File: config.mk
export PLATFORM = ihp-sg13g2
export DESIGN_NAME = tape_arbiter
export DESIGN_NICKNAME = d
export VERILOG_FILES = /design/src/rtl/tape_arbiter_pkg.sv /design/src/rtl/tape_arb_sat_counter.sv /design/src/rtl/tape_arbiter.sv
export SDC_FILE = /design/constraint.sdc
export NUM_CORES = 1
export LEC_CHECK = 0
export BUFFER_PORTS_ARGS = -buffer_cell sg13g2_buf_4
export CELL_PAD_IN_SITES_DETAIL_PLACEMENT = 1
export CELL_PAD_IN_SITES_GLOBAL_PLACEMENT = 2
export CORE_AREA = 18 18 98 101
export CTS_BUF_LIST = sg13g2_buf_4
export DETAILED_ROUTE_END_ITERATION = 6
export DIE_AREA = 0 0 116 119
export GPL_TIMING_DRIVEN = 0
export PLACE_DENSITY = 0.85
export SYNTH_ARGS = -nofsm -noshare
export SYNTH_HDL_FRONTEND = slang
export SYNTH_SLANG_ARGS = --single-unit
File: constraint.sdc
create_clock -name clock -period 1.58 [get_ports clock]
set_input_delay 0.158 -clock clock [delete_from_list [all_inputs] [get_ports clock]]
set_output_delay 0.158 -clock clock [all_outputs]
set_load 0.05 [all_outputs]
File: src/rtl/tape_arbiter_pkg.sv
// Shared definitions for the tape arbiter: default tape geometry and the
// ownership state encoding used by the arbitration FSM.
package tape_arbiter_pkg;

    localparam int TAPE_ADDR_WIDTH = 8;
    localparam int TAPE_DATA_WIDTH = 8;

    typedef enum logic {
        OWN_CORE = 1'b0,
        OWN_HOST = 1'b1
    } own_state_e;

endpackage

File: src/rtl/tape_arb_sat_counter.sv
// Saturating up-counter with synchronous clear; clear wins over increment and
// the count sticks at MAX instead of wrapping.
module tape_arb_sat_counter
    import tape_arbiter_pkg::*;
#(
    parameter int WIDTH = 4,
    parameter int MAX   = 8
) (
    input  logic             clock,
    input  logic             reset_n,
    input  logic             clear,
    input  logic             inc,
    output logic [WIDTH-1:0] count
);

    // Count up while inc is high, hold at MAX, drop to zero on clear.
    always_ff @(posedge clock or negedge reset_n) begin
        if (!reset_n) begin
            count <= '0;
        end else if (clear) begin
            count <= '0;
        end else if (inc && (count != WIDTH'(MAX))) begin
            count <= count + 1'b1;
        end
    end

endmodule

File: src/rtl/tape_arbiter.sv
// Tape RAM arbiter between the brainhack core and the host debug/loader port.
// One owner per cycle drives the RAM; read data comes back registered.
// Optional fairness (wait/lock limits) is built when TAPE_ARB_FAIR_EN is defined.
module tape_arbiter
    import tape_arbiter_pkg::*;
#(
    parameter int ADDR_WIDTH = TAPE_ADDR_WIDTH,
    parameter int DATA_WIDTH = TAPE_DATA_WIDTH,
    parameter int WAIT_MAX   = 8,
    parameter int LOCK_MAX   = 16
) (
    input  logic                  clock,
    input  logic                  reset_n,
    input  logic                  core_req,
    input  logic                  core_we,
    input  logic [ADDR_WIDTH-1:0] core_addr,
    input  logic [DATA_WIDTH-1:0] core_wdata,
    output logic                  core_stall,
    output logic [DATA_WIDTH-1:0] core_rdata,
    input  logic                  host_req,
    input  logic                  host_we,
    input  logic                  host_lock,
    input  logic [ADDR_WIDTH-1:0] host_addr,
    input  logic [DATA_WIDTH-1:0] host_wdata,
    output logic                  host_gnt,
    output logic                  host_rvalid,
    output logic [DATA_WIDTH-1:0] host_rdata,
    output logic                  ram_we,
    output logic [ADDR_WIDTH-1:0] ram_addr,
    output logic [DATA_WIDTH-1:0] ram_wdata,
    input  logic [DATA_WIDTH-1:0] ram_rdata
);

    own_state_e state;
    own_state_e state_next;
    logic       core_gnt;
    logic       fair_override;
    logic       lock_expired;

`ifdef TAPE_ARB_FAIR_EN
    localparam int WAIT_W = $clog2(WAIT_MAX + 1);
    localparam int LOCK_W = $clog2(LOCK_MAX + 1);

    logic [WAIT_W-1:0] wait_cnt;
    logic [LOCK_W-1:0] lock_cnt;

    tape_arb_sat_counter #(
        .WIDTH (WAIT_W),
        .MAX   (WAIT_MAX)
    ) u_wait_cnt (
        .clock   (clock),
        .reset_n (reset_n),
        .clear   (host_gnt),
        .inc     (host_req && !host_gnt),
        .count   (wait_cnt)
    );

    // lock_cnt holds the locked host grants already made in this burst, the
    // entry grant included, so the grant seen at LOCK_MAX-1 is the last one.
    tape_arb_sat_counter #(
        .WIDTH (LOCK_W),
        .MAX   (LOCK_MAX)
    ) u_lock_cnt (
        .clock   (clock),
        .reset_n (reset_n),
        .clear   (state_next == OWN_CORE),
        .inc     (host_gnt && host_lock),
        .count   (lock_cnt)
    );

    assign fair_override = host_req && (wait_cnt == WAIT_W'(WAIT_MAX));
    assign lock_expired  = (state == OWN_HOST) && (lock_cnt == LOCK_W'(LOCK_MAX - 1));
`else
    // Strict core priority: the host is never forced in and a lock never expires.
    assign fair_override = 1'b0 && (WAIT_MAX > 0);
    assign lock_expired  = 1'b0 && (LOCK_MAX > 0);
`endif

    // Ownership register; reset hands the tape back to the core.
    always_ff @(posedge clock or negedge reset_n) begin
        if (!reset_n) begin
            state <= OWN_CORE;
        end else begin
            state <= state_next;
        end
    end

    // Grant decision and next ownership; nothing is granted while in reset.
    always_comb begin
        state_next = state;
        core_gnt   = 1'b0;
        host_gnt   = 1'b0;
        if (reset_n) begin
            case (state)
                OWN_CORE: begin
                    if (core_req && !fair_override) begin
                        core_gnt = 1'b1;
                    end else if (host_req) begin
                        host_gnt = 1'b1;
                        if (host_lock && !lock_expired) begin
                            state_next = OWN_HOST;
                        end
                    end
                end
                OWN_HOST: begin
                    if (host_req) begin
                        host_gnt = 1'b1;
                    end
                    if (!host_req || !host_lock || lock_expired) begin
                        state_next = OWN_CORE;
                    end
                end
                default: state_next = OWN_CORE;
            endcase
        end
    end

    // RAM port follows the granted requester; idle cycles show the core address.
    always_comb begin
        core_stall = core_req && !core_gnt && reset_n;
        ram_we     = 1'b0;
        ram_addr   = core_addr;
        ram_wdata  = core_wdata;
        if (host_gnt) begin
            ram_we    = host_we;
            ram_addr  = host_addr;
            ram_wdata = host_wdata;
        end else if (core_gnt) begin
            ram_we = core_we;
        end
    end

    // Capture the RAM read (pre-write value on writes) for whoever was granted.
    always_ff @(posedge clock or negedge reset_n) begin
        if (!reset_n) begin
            core_rdata  <= '0;
            host_rdata  <= '0;
            host_rvalid <= 1'b0;
        end else begin
            if (core_gnt) begin
                core_rdata <= ram_rdata;
            end
            if (host_gnt) begin
                host_rdata <= ram_rdata;
            end
            host_rvalid <= host_gnt;
        end
    end

endmodule

Yosys cells after proc, flatten, opt, wreduce, memory -nomap -nowiden

Cells that the tools add are included.

Muxes and demuxes: 16
Bitwise operators: 1
Reduce and logical (&&, ||, !) cells: 6

Operator list:

| kind              | number |
|---|---|
| $mux 8            | 2 |
| $mux 1            | 12 |
| $pmux 1 s2        | 2 |
| $logic_not 1->1   | 3 |
| $logic_and 1x1->1 | 2 |
| $logic_or 1x1->1  | 1 |
| $not 1->1         | 1 |

Bits in registers: 18
Input bits: 47
Output and inout port bits: 36
Logic and storage cells: 27

Depth between registers and ports, before layout

Gate-level depths: netlist (run 1).

Depth in word-level cells: 6
Mapped depth: 5
Depth with buffers taken out: 3

Least setup slack after synthesis (run 1)

No wires, ideal clock.

Path kind: register -> output
Start: reg state
End: out ram_addr[0]
Data arrival time: 874 ps
Data required time: 1422 ps
Setup slack: 548 ps
Cell stages (with the launch flop): 6
Buffers on the path: 2
Path through: dfrbpq_1 -> nand2b_1 -> and3_1 -> buf_8 -> buf_16 -> mux2_1

Word-level cells in the longest chain between the ends: 4

Ends and longest elaborated chain:

| item                   | RTL line            | source |
|---|---|---|
| start, declared        | tape_arbiter.sv:34  | `own_state_e state;` |
| start signal, assigned | tape_arbiter.sv:84  | `state <= state_next;` |
| $not 1->1              | --                  |  |
| $pmux 1 s2 (*)         | tape_arbiter.sv:94  | `case (state)` |
| $mux 1 (*)             | tape_arbiter.sv:93  | `if (reset_n) begin` |
| net host_gnt           | tape_arbiter.sv:25  | `output logic host_gnt,` |
| $mux 8 (*)             | tape_arbiter.sv:124 | `if (host_gnt) begin` |
| end, declared          | tape_arbiter.sv:29  | `output logic [ADDR_WIDTH-1:0] ram_addr,` |

The timed path passes the listed nets; every way through them passes the cells marked *.

Worst setup path in the final report (run 1)

Start: reg state
End: out ram_wdata[2]

Word-level cells in the longest chain between the ends: 4

Ends and longest elaborated chain:

| item           | RTL line            | source |
|---|---|---|
| $not 1->1      | --                  |  |
| $pmux 1 s2 (*) | tape_arbiter.sv:94  |  |
| $mux 1 (*)     | tape_arbiter.sv:93  |  |
| $mux 8 (*)     | tape_arbiter.sv:124 |  |
| end, declared  | tape_arbiter.sv:30  | `output logic [DATA_WIDTH-1:0] ram_wdata,` |

Every way passes the cells marked *; elsewhere a longest branch is shown, timed or not.

==> results of run 1 <==
==> critical path, delay by kind of cell, from the launching register on <==
kind	cells	cell delay, ns
buf+inv	4	0.42
mux	1	0.19
flops	1	0.23
simple gates	2	0.27
==> path summary, 6_finish.rpt <==
path,startpoint,to,slack (ns),cells past startpoint
worst min-delay path,host_lock,state$_DFFE_PN0P_,0.15,3
max in group asynchronous,reset_n,core_rdata[4]$_DFFE_PN0P_,0.99,3
worst max register to register,state$_DFFE_PN0P_,host_rdata[6]$_DFFE_PN0P_,0.47,6
worst max-delay path,state$_DFFE_PN0P_,ram_wdata[2],0.12,7
worst min register to register,core_rdata[4]$_DFFE_PN0P_,core_rdata[4]$_DFFE_PN0P_,0.32,1
min in group asynchronous,reset_n,host_rdata[3]$_DFFE_PN0P_,0.30,2
==> stage by stage <==
step                      power [mW]  util [%]  cells  setup WS [ns]
after floorplan                 1.05         -     65          0.548
after global placement          1.29      45.8    147          0.454
after global routing            1.58      48.2    160         0.0412
final                           1.52      48.2    160          0.116
after detailed placement        1.30      46.6    154         -0.198
after CTS                       1.53      48.3    161         0.0163
==> cells in the final DEF, fill, tap and decap left out <==
master and instances:
mux2_1 27, buf_2 1, nand2b_1 1, buf_1 3, buf_8 2, nor3_2 1, nand3_1 1, mux2_2 5
inv_1 2, buf_4 88, inv_2 2, and3_1 2, nand3b_1 1, a21oi_1 3, nor2_1 1, buf_16 2
dfrbpq_1 18
==> power by group through the flow <==
stage	clock network, mW	logic, mW	registers (mW)
6_report	0.229	0.542	0.750
5_1_grt	0.255	0.564	0.758
4_1_cts	0.233	0.548	0.752
3_5_place_dp	0	0.542	0.757
3_3_place_gp	0	0.531	0.755
2_1_floorplan	0	0.165	0.886
==> registers in the layout, summed over array words and instances, names as in the netlist <==
name	count
host_rdata	8
host_rvalid	1
state	1
core_rdata	8
==> routing by layer <==
| layer | global-route usage (%) | vias to the layer above | routed length (um) |
|---|---|---|---|
| Metal5 | 0 | - | 20 |
| Metal4 | 0 | 2 | 7 |
| Metal3 | 8.61 | 4 | 2400 |
| Metal2 | 13.9 | 407 | 2890 |
| Metal1 | - | 440 | - |
==> layout make-up <==
cell class                      count  area (um^2)  share of cell area (%)
Sequential cell                    18          882                    28.9
Clock buffer                        5         72.6                    2.38
Timing Repair Buffer               88         1260                    41.3
Inverter                            2         14.5                   0.476
Multi-Input combinational cell     42          697                    22.8
Clock inverter                      2         10.9                   0.357
Buffer                              3          114                    3.75
==> cell families after synthesis <==
kind of cell           synth area share (%)
DFF                                    51.6
and+or+nand+nor                        4.68
buffers and inverters                  7.55
muxes                                  34.5
AOI/OAI and AO/OA                      1.59
==> what timing repair did <==
action,4_1_cts,5_1_grt
hold buffers,0,0
resized for setup,5,1
endpoints found under the setup margin,15,14
==> run_results.csv, run 1 <==
group,metric,value,unit
outcome,outcome,"finished clean",
sta,finalSetupTns,0,ns
critical_path,cp_slowest_cell,"dfrbpq_1",
final_layout,final_nets,207,
global_route,antenna_found_initial,0,
pwr,p_leak,222,nW
sta,period_minus_slack,1.46,ns
logic_synthesis,synth.cell_area,0.00171,mm^2
final_layout,fillers,418,
pwr,irDropWorstVdd,2.00,mV
floorplan,rows,21,
routing,drtIter0Drc,27,
sta,drv_fanout,0,
logic_synthesis,synth_area_leader_cell,"dfrbpq_1",
floorplan,dieArea,0.0138,mm^2
final_layout,synthToLayoutAreaGrowth,78.6,%
routing,dr.pass1.iters,4,
floorplan,fp.dieW,116,um
pwr,intPower,1.09,mW
critical_path,worstPathRequired,1.42,ns
global_route,grt_pass1_wl,7.76,mm
pwr,power.switching,428,uW
routing,drcViolationCount,0,
placed_design,dpl_cell_area,0.00295,mm^2
pwr,power_frac_comb,35.6,%
clock_tree,path_clk_slew,0.04,ns
floorplan,start_util,27.0,%
clock_tree,cts_buffers,5,
critical_path,worstPathMaxFanout,8,
routing,ant_nets,0,
global_route,grt_use_total,5.43,%
pwr,p_seq_share,49.3,%
critical_path,crit_path_start_kind,"flip-flop",
sta,tightest_slew,0.417,ns
pwr,pwr_density_cell,499,mW/mm^2
placed_design,io_buffers,82,
clock_tree,cts_tree,"built",
final_layout,drive_gt1_share,63.1,%
logic_synthesis,syn_avg_cell_area,26.3,um^2
critical_path,max_stage_delay,0.23,ns
logic_synthesis,synth.ff_latch_count,18,
sta,min_period_over_period,92.6,%
clock_tree,htree_num_levels,2,
logic_synthesis,synthCells,65,
logic_synthesis,synth_commonest_cells,"mux2_1 (27), dfrbpq_1 (18), mux2_2 (5)",
sta,hold_ws,0.150,ns
routing,num_vias,853,
floorplan,ios,83,
sta,setup_viol_count_final,0,
critical_path,crit_arrival,1.31,ns
sta,hold_viol,0,
final_layout,n_antenna_cell,0,
sta,rsz0062_at_grt,"false",
logic_synthesis,synth_cell_types,13,
hold_path,hold_path_class,"in2reg",
sta,slew_headroom,83.4,%
floorplan,nWellTaps,0,
logic_synthesis,synth-seq-area-share,51.6,%
logic_synthesis,synth_flop_cell,"dfrbpq_1",
sta,clock_skew,0.00306,ns
global_route,grt_max_degree,9,
global_route,grt.overflow.total,0,
logic_synthesis,synth_nets,112,
pwr,p_clk_share,15.1,%
logic_synthesis,synthTopCellsByArea,"dfrbpq_1 (52%), mux2_1 (29%), mux2_2 (5.8%)",
floorplan,core_area,0.00633,mm^2
clock_tree,clk_path_buf_depth,2,
logic_synthesis,synth.most_common_cell,"mux2_1",
final_layout,final_area,0.00305,mm^2
clock_tree,clk_latency,0.19,ns
clock_tree,postCtsSetupBuffers,0,
routing,wl,5.32,mm
clock_tree,cts_root_buf,"buf_4",
routing,wire_per_inst,33.3,um
sta,fmax,683,MHz
logic_synthesis,yosysTopAreaCellShare,51.6,%
pwr,p_sw_share,28.1,%
placed_design,hpwl,4.64,mm
routing,viasPerCell,5.33,
critical_path,cp-end-kind,"output port",
floorplan,die_h,119,um
critical_path,crit_type,"reg2out",
clock_tree,clock_sinks,18,
critical_path,crit_chain,"nand2b_1 > and3_1 > buf_8 > buf_16 > buf_2 > mux2_1 > buf_4",
logic_synthesis,yosysWarnings,1,
sta,final_max_slew_viol_count,0,
global_route,grt_pass1_vias,950,
flow_run,cap_violations,0,
placed_design,place_congestion,0.594,
Power figures use the tool's default switching activity.
==> inputs of run 2 (changes only) <==
--- a/config.mk
+++ b/config.mk
@@ -12,6 +12,7 @@
 export CTS_BUF_LIST = sg13g2_buf_4
 export DETAILED_ROUTE_END_ITERATION = 6
 export DIE_AREA = 0 0 116 119
+export GPL_ROUTABILITY_DRIVEN = 0
 export GPL_TIMING_DRIVEN = 0
 export PLACE_DENSITY = 0.85
 export SYNTH_ARGS = -nofsm -noshare
==> constraint.sdc (replaced) <==
create_clock -name clock -period 1.8 [get_ports clock]
set_input_delay 0.18 -clock clock [delete_from_list [all_inputs] [get_ports clock]]
set_output_delay 0.18 -clock clock [all_outputs]
set_load 0.05 [all_outputs]
==> run 2 against run 1 <==
  * Utilization fell by 0.23 points
  * Sequential power decreased by 12%
  * Combinational power fell by 13%
  * First-iteration DRC count decreased by 15%
  * Worst setup slack improved by 0.024 ns
  * Sequential cell count stayed put
  * Highest routed layer is now Metal3
  * Sequential share of layout area increased by 0.14 points
  * Clock power decreased by 12%
  * Non-clock buffer count grew 1
  * Register-to-register slack improved by 0.14 ns
  * Largest cell class unchanged
  * Design area shrank 0.48%
==> run_results.csv, run 2 (synthesis gave the netlist of run 1 again) <==
group,metric,value,unit
placed_design,hpwl,4.64,mm
floorplan,core_area,0.00633,mm^2
placed_design,dp_worst_setup_slack,-0.0220,ns
sta,setup_viol_count_final,0,
global_route,grt_pass1_vias,946,
clock_tree,clk_latency,0.19,ns
global_route,grt_use_total,5.42,%
final_layout,final_area,0.00304,mm^2
critical_path,worstPathMaxFanout,8,
sta,final_max_slew_viol_count,0,
sta,min_period_over_period,92.2,%
final_layout,largestRegisters,"core_rdata (8), host_rdata (8)",
floorplan,fp.dieW,116,um
critical_path,crit_path_start_kind,"input port",
critical_path,crit_arrival,1.48,ns
sta,clock_skew,0.00190,ns
sta,tightest_slew,0.420,ns
critical_path,reg2reg_depth,6,
routing,wire_per_inst,33.0,um
critical_path,path_delay_family,"buffers and inverters",
final_layout,multi_input_area,697,um^2
final_layout,n_antenna_cell,0,
floorplan,die_h,119,um
clock_tree,cts_root_buf,"buf_4",
critical_path,crit_chain,"buf_4 > buf_1 > buf_2 > and3_1 > buf_8 > buf_16 > buf_1 > buf_2 > mux2_1 > buf_4",
clock_tree,path_clk_slew,0.04,ns
outcome,outcome,"finished clean",
sta,hold_viol,0,
placed_design,dpl_cell_area,0.00295,mm^2
global_route,grt_pass1_wl,7.75,mm
routing,drtIter0Drc,23,
final_layout,seq_area,882,um^2
flow_run,cap_violations,0,
sta,drv_fanout,0,
sta,hold_ws,0.173,ns
final_layout,mostFrequentLayoutCells,"buf_4 (87), mux2_1 (27), dfrbpq_1 (18)",
floorplan,ios,83,
clock_tree,clk_path_buf_depth,2,
pwr,pwr_density_cell,439,mW/mm^2
routing,wl,5.32,mm
final_layout,synthToLayoutAreaGrowth,77.8,%
placed_design,io_buffers,82,
pwr,irDropWorstVdd,1.76,mV
final_layout,drive_gt1_share,62.1,%
hold_path,hold_path_class,"in2reg",
global_route,grt_max_degree,9,
sta,rsz0062_at_grt,"false",
global_route,antenna_found_initial,0,
clock_tree,cts_buffers,5,
final_layout,final_common_cell,"buf_4",
critical_path,crit_path_start,"reset_n",
clock_tree,htree_num_levels,2,
critical_path,r2r-start,"state$_DFFE_PN0P_",
critical_path,worstPathRequired,1.62,ns
sta,fmax,603,MHz
routing,num_vias,844,
final_layout,utilization,48.0,%
routing,dr.pass1.iters,4,
critical_path,crit_buf_inv,8,
clock_tree,postCtsSetupBuffers,0,
sta,fin_ws,0.141,ns
critical_path,cp_num_cells,10,
global_route,grt.overflow.total,0,
sta,finalSetupTns,0,ns
critical_path,cp_slowest_cell,"mux2_1",
hold_path,holdCritStartpoint,"host_lock",
sta,slew_headroom,83.3,%
routing,ant_nets,0,
hold_path,hold_path_depth,3,
critical_path,crit_type,"in2out",
routing,drcViolationCount,0,
pwr,p_leak,222,nW
final_layout,final_nets,208,
floorplan,nWellTaps,0,
final_layout,fillers,420,
critical_path,max_stage_delay,0.19,ns
clock_tree,clock_sinks,18,
sta,period_minus_slack,1.66,ns
floorplan,rows,21,
floorplan,dieArea,0.0138,mm^2
floorplan,start_util,27.0,%
routing,viasPerCell,5.24,
clock_tree,cts_tree,"built",
critical_path,cp-end-kind,"output port",
-- run 2: changes by cell type in the layout (fill, tap and decap cells not counted) --
cell / delta
buf_1: +2
buf_2: +1
buf_4: -1
buf_8: -1
-- run 2: power by group --
| group | internal, mW | switching [mW] |
|---|---|---|
| clock | 0.105 | 0.0952 |
| sequential | 0.630 | 0.0286 |
| combinational | 0.222 | 0.251 |
| total | 0.958 | 0.375 |
-- run 2: repair_timing --
| action | in CTS | in global routing |
|---|---|---|
| hold buffers | 0 | 0 |
| gates resized for setup | 1 | 1 |
| hold endpoints to repair | 0 | 0 |
| setup endpoints to repair | 7 | 7 |
-- run 2: layer usage --
layer	wire [um]	GRT usage, %
Metal4	0	0
Metal5	0	0
Metal2	2910	13.8
Metal3	2410	8.59
-- run 2: final timing paths --
kind	endpoint	slack, ns
setup / recovery	ram_addr[6]	0.14
hold / removal	state$_DFFE_PN0P_	0.17
setup reg to reg	host_rdata[6]$_DFFE_PN0P_	0.61
hold reg to reg	core_rdata[4]$_DFFE_PN0P_	0.32
max in group asynchronous	core_rdata[4]$_DFFE_PN0P_	1.20
min in group asynchronous	host_rdata[3]$_DFFE_PN0P_	0.32
-- run 2: layout make-up --
cell class | instances | area share, %
timing repair buffer | 89 | 41.0
clock buffer | 5 | 2.39
inverter | 2 | 0.478
clock inverter | 2 | 0.359
multi-input combinational | 42 | 23.0
sequential | 18 | 29.0
buffer | 3 | 3.77
-- run 2: per-stage QoR --
stage / power (mW) / std cells
after global routing: 1.38 / 161
after global placement: 1.13 / 147
after detailed placement: 1.14 / 154
after CTS: 1.34 / 161
after floorplan: 0.923 / 65
final: 1.33 / 161
-- run 2: tightest hold or removal path: stages --
cell and delay [ns]:
buf_4 0.06, a21oi_1 0.06, nor2_1 0.03
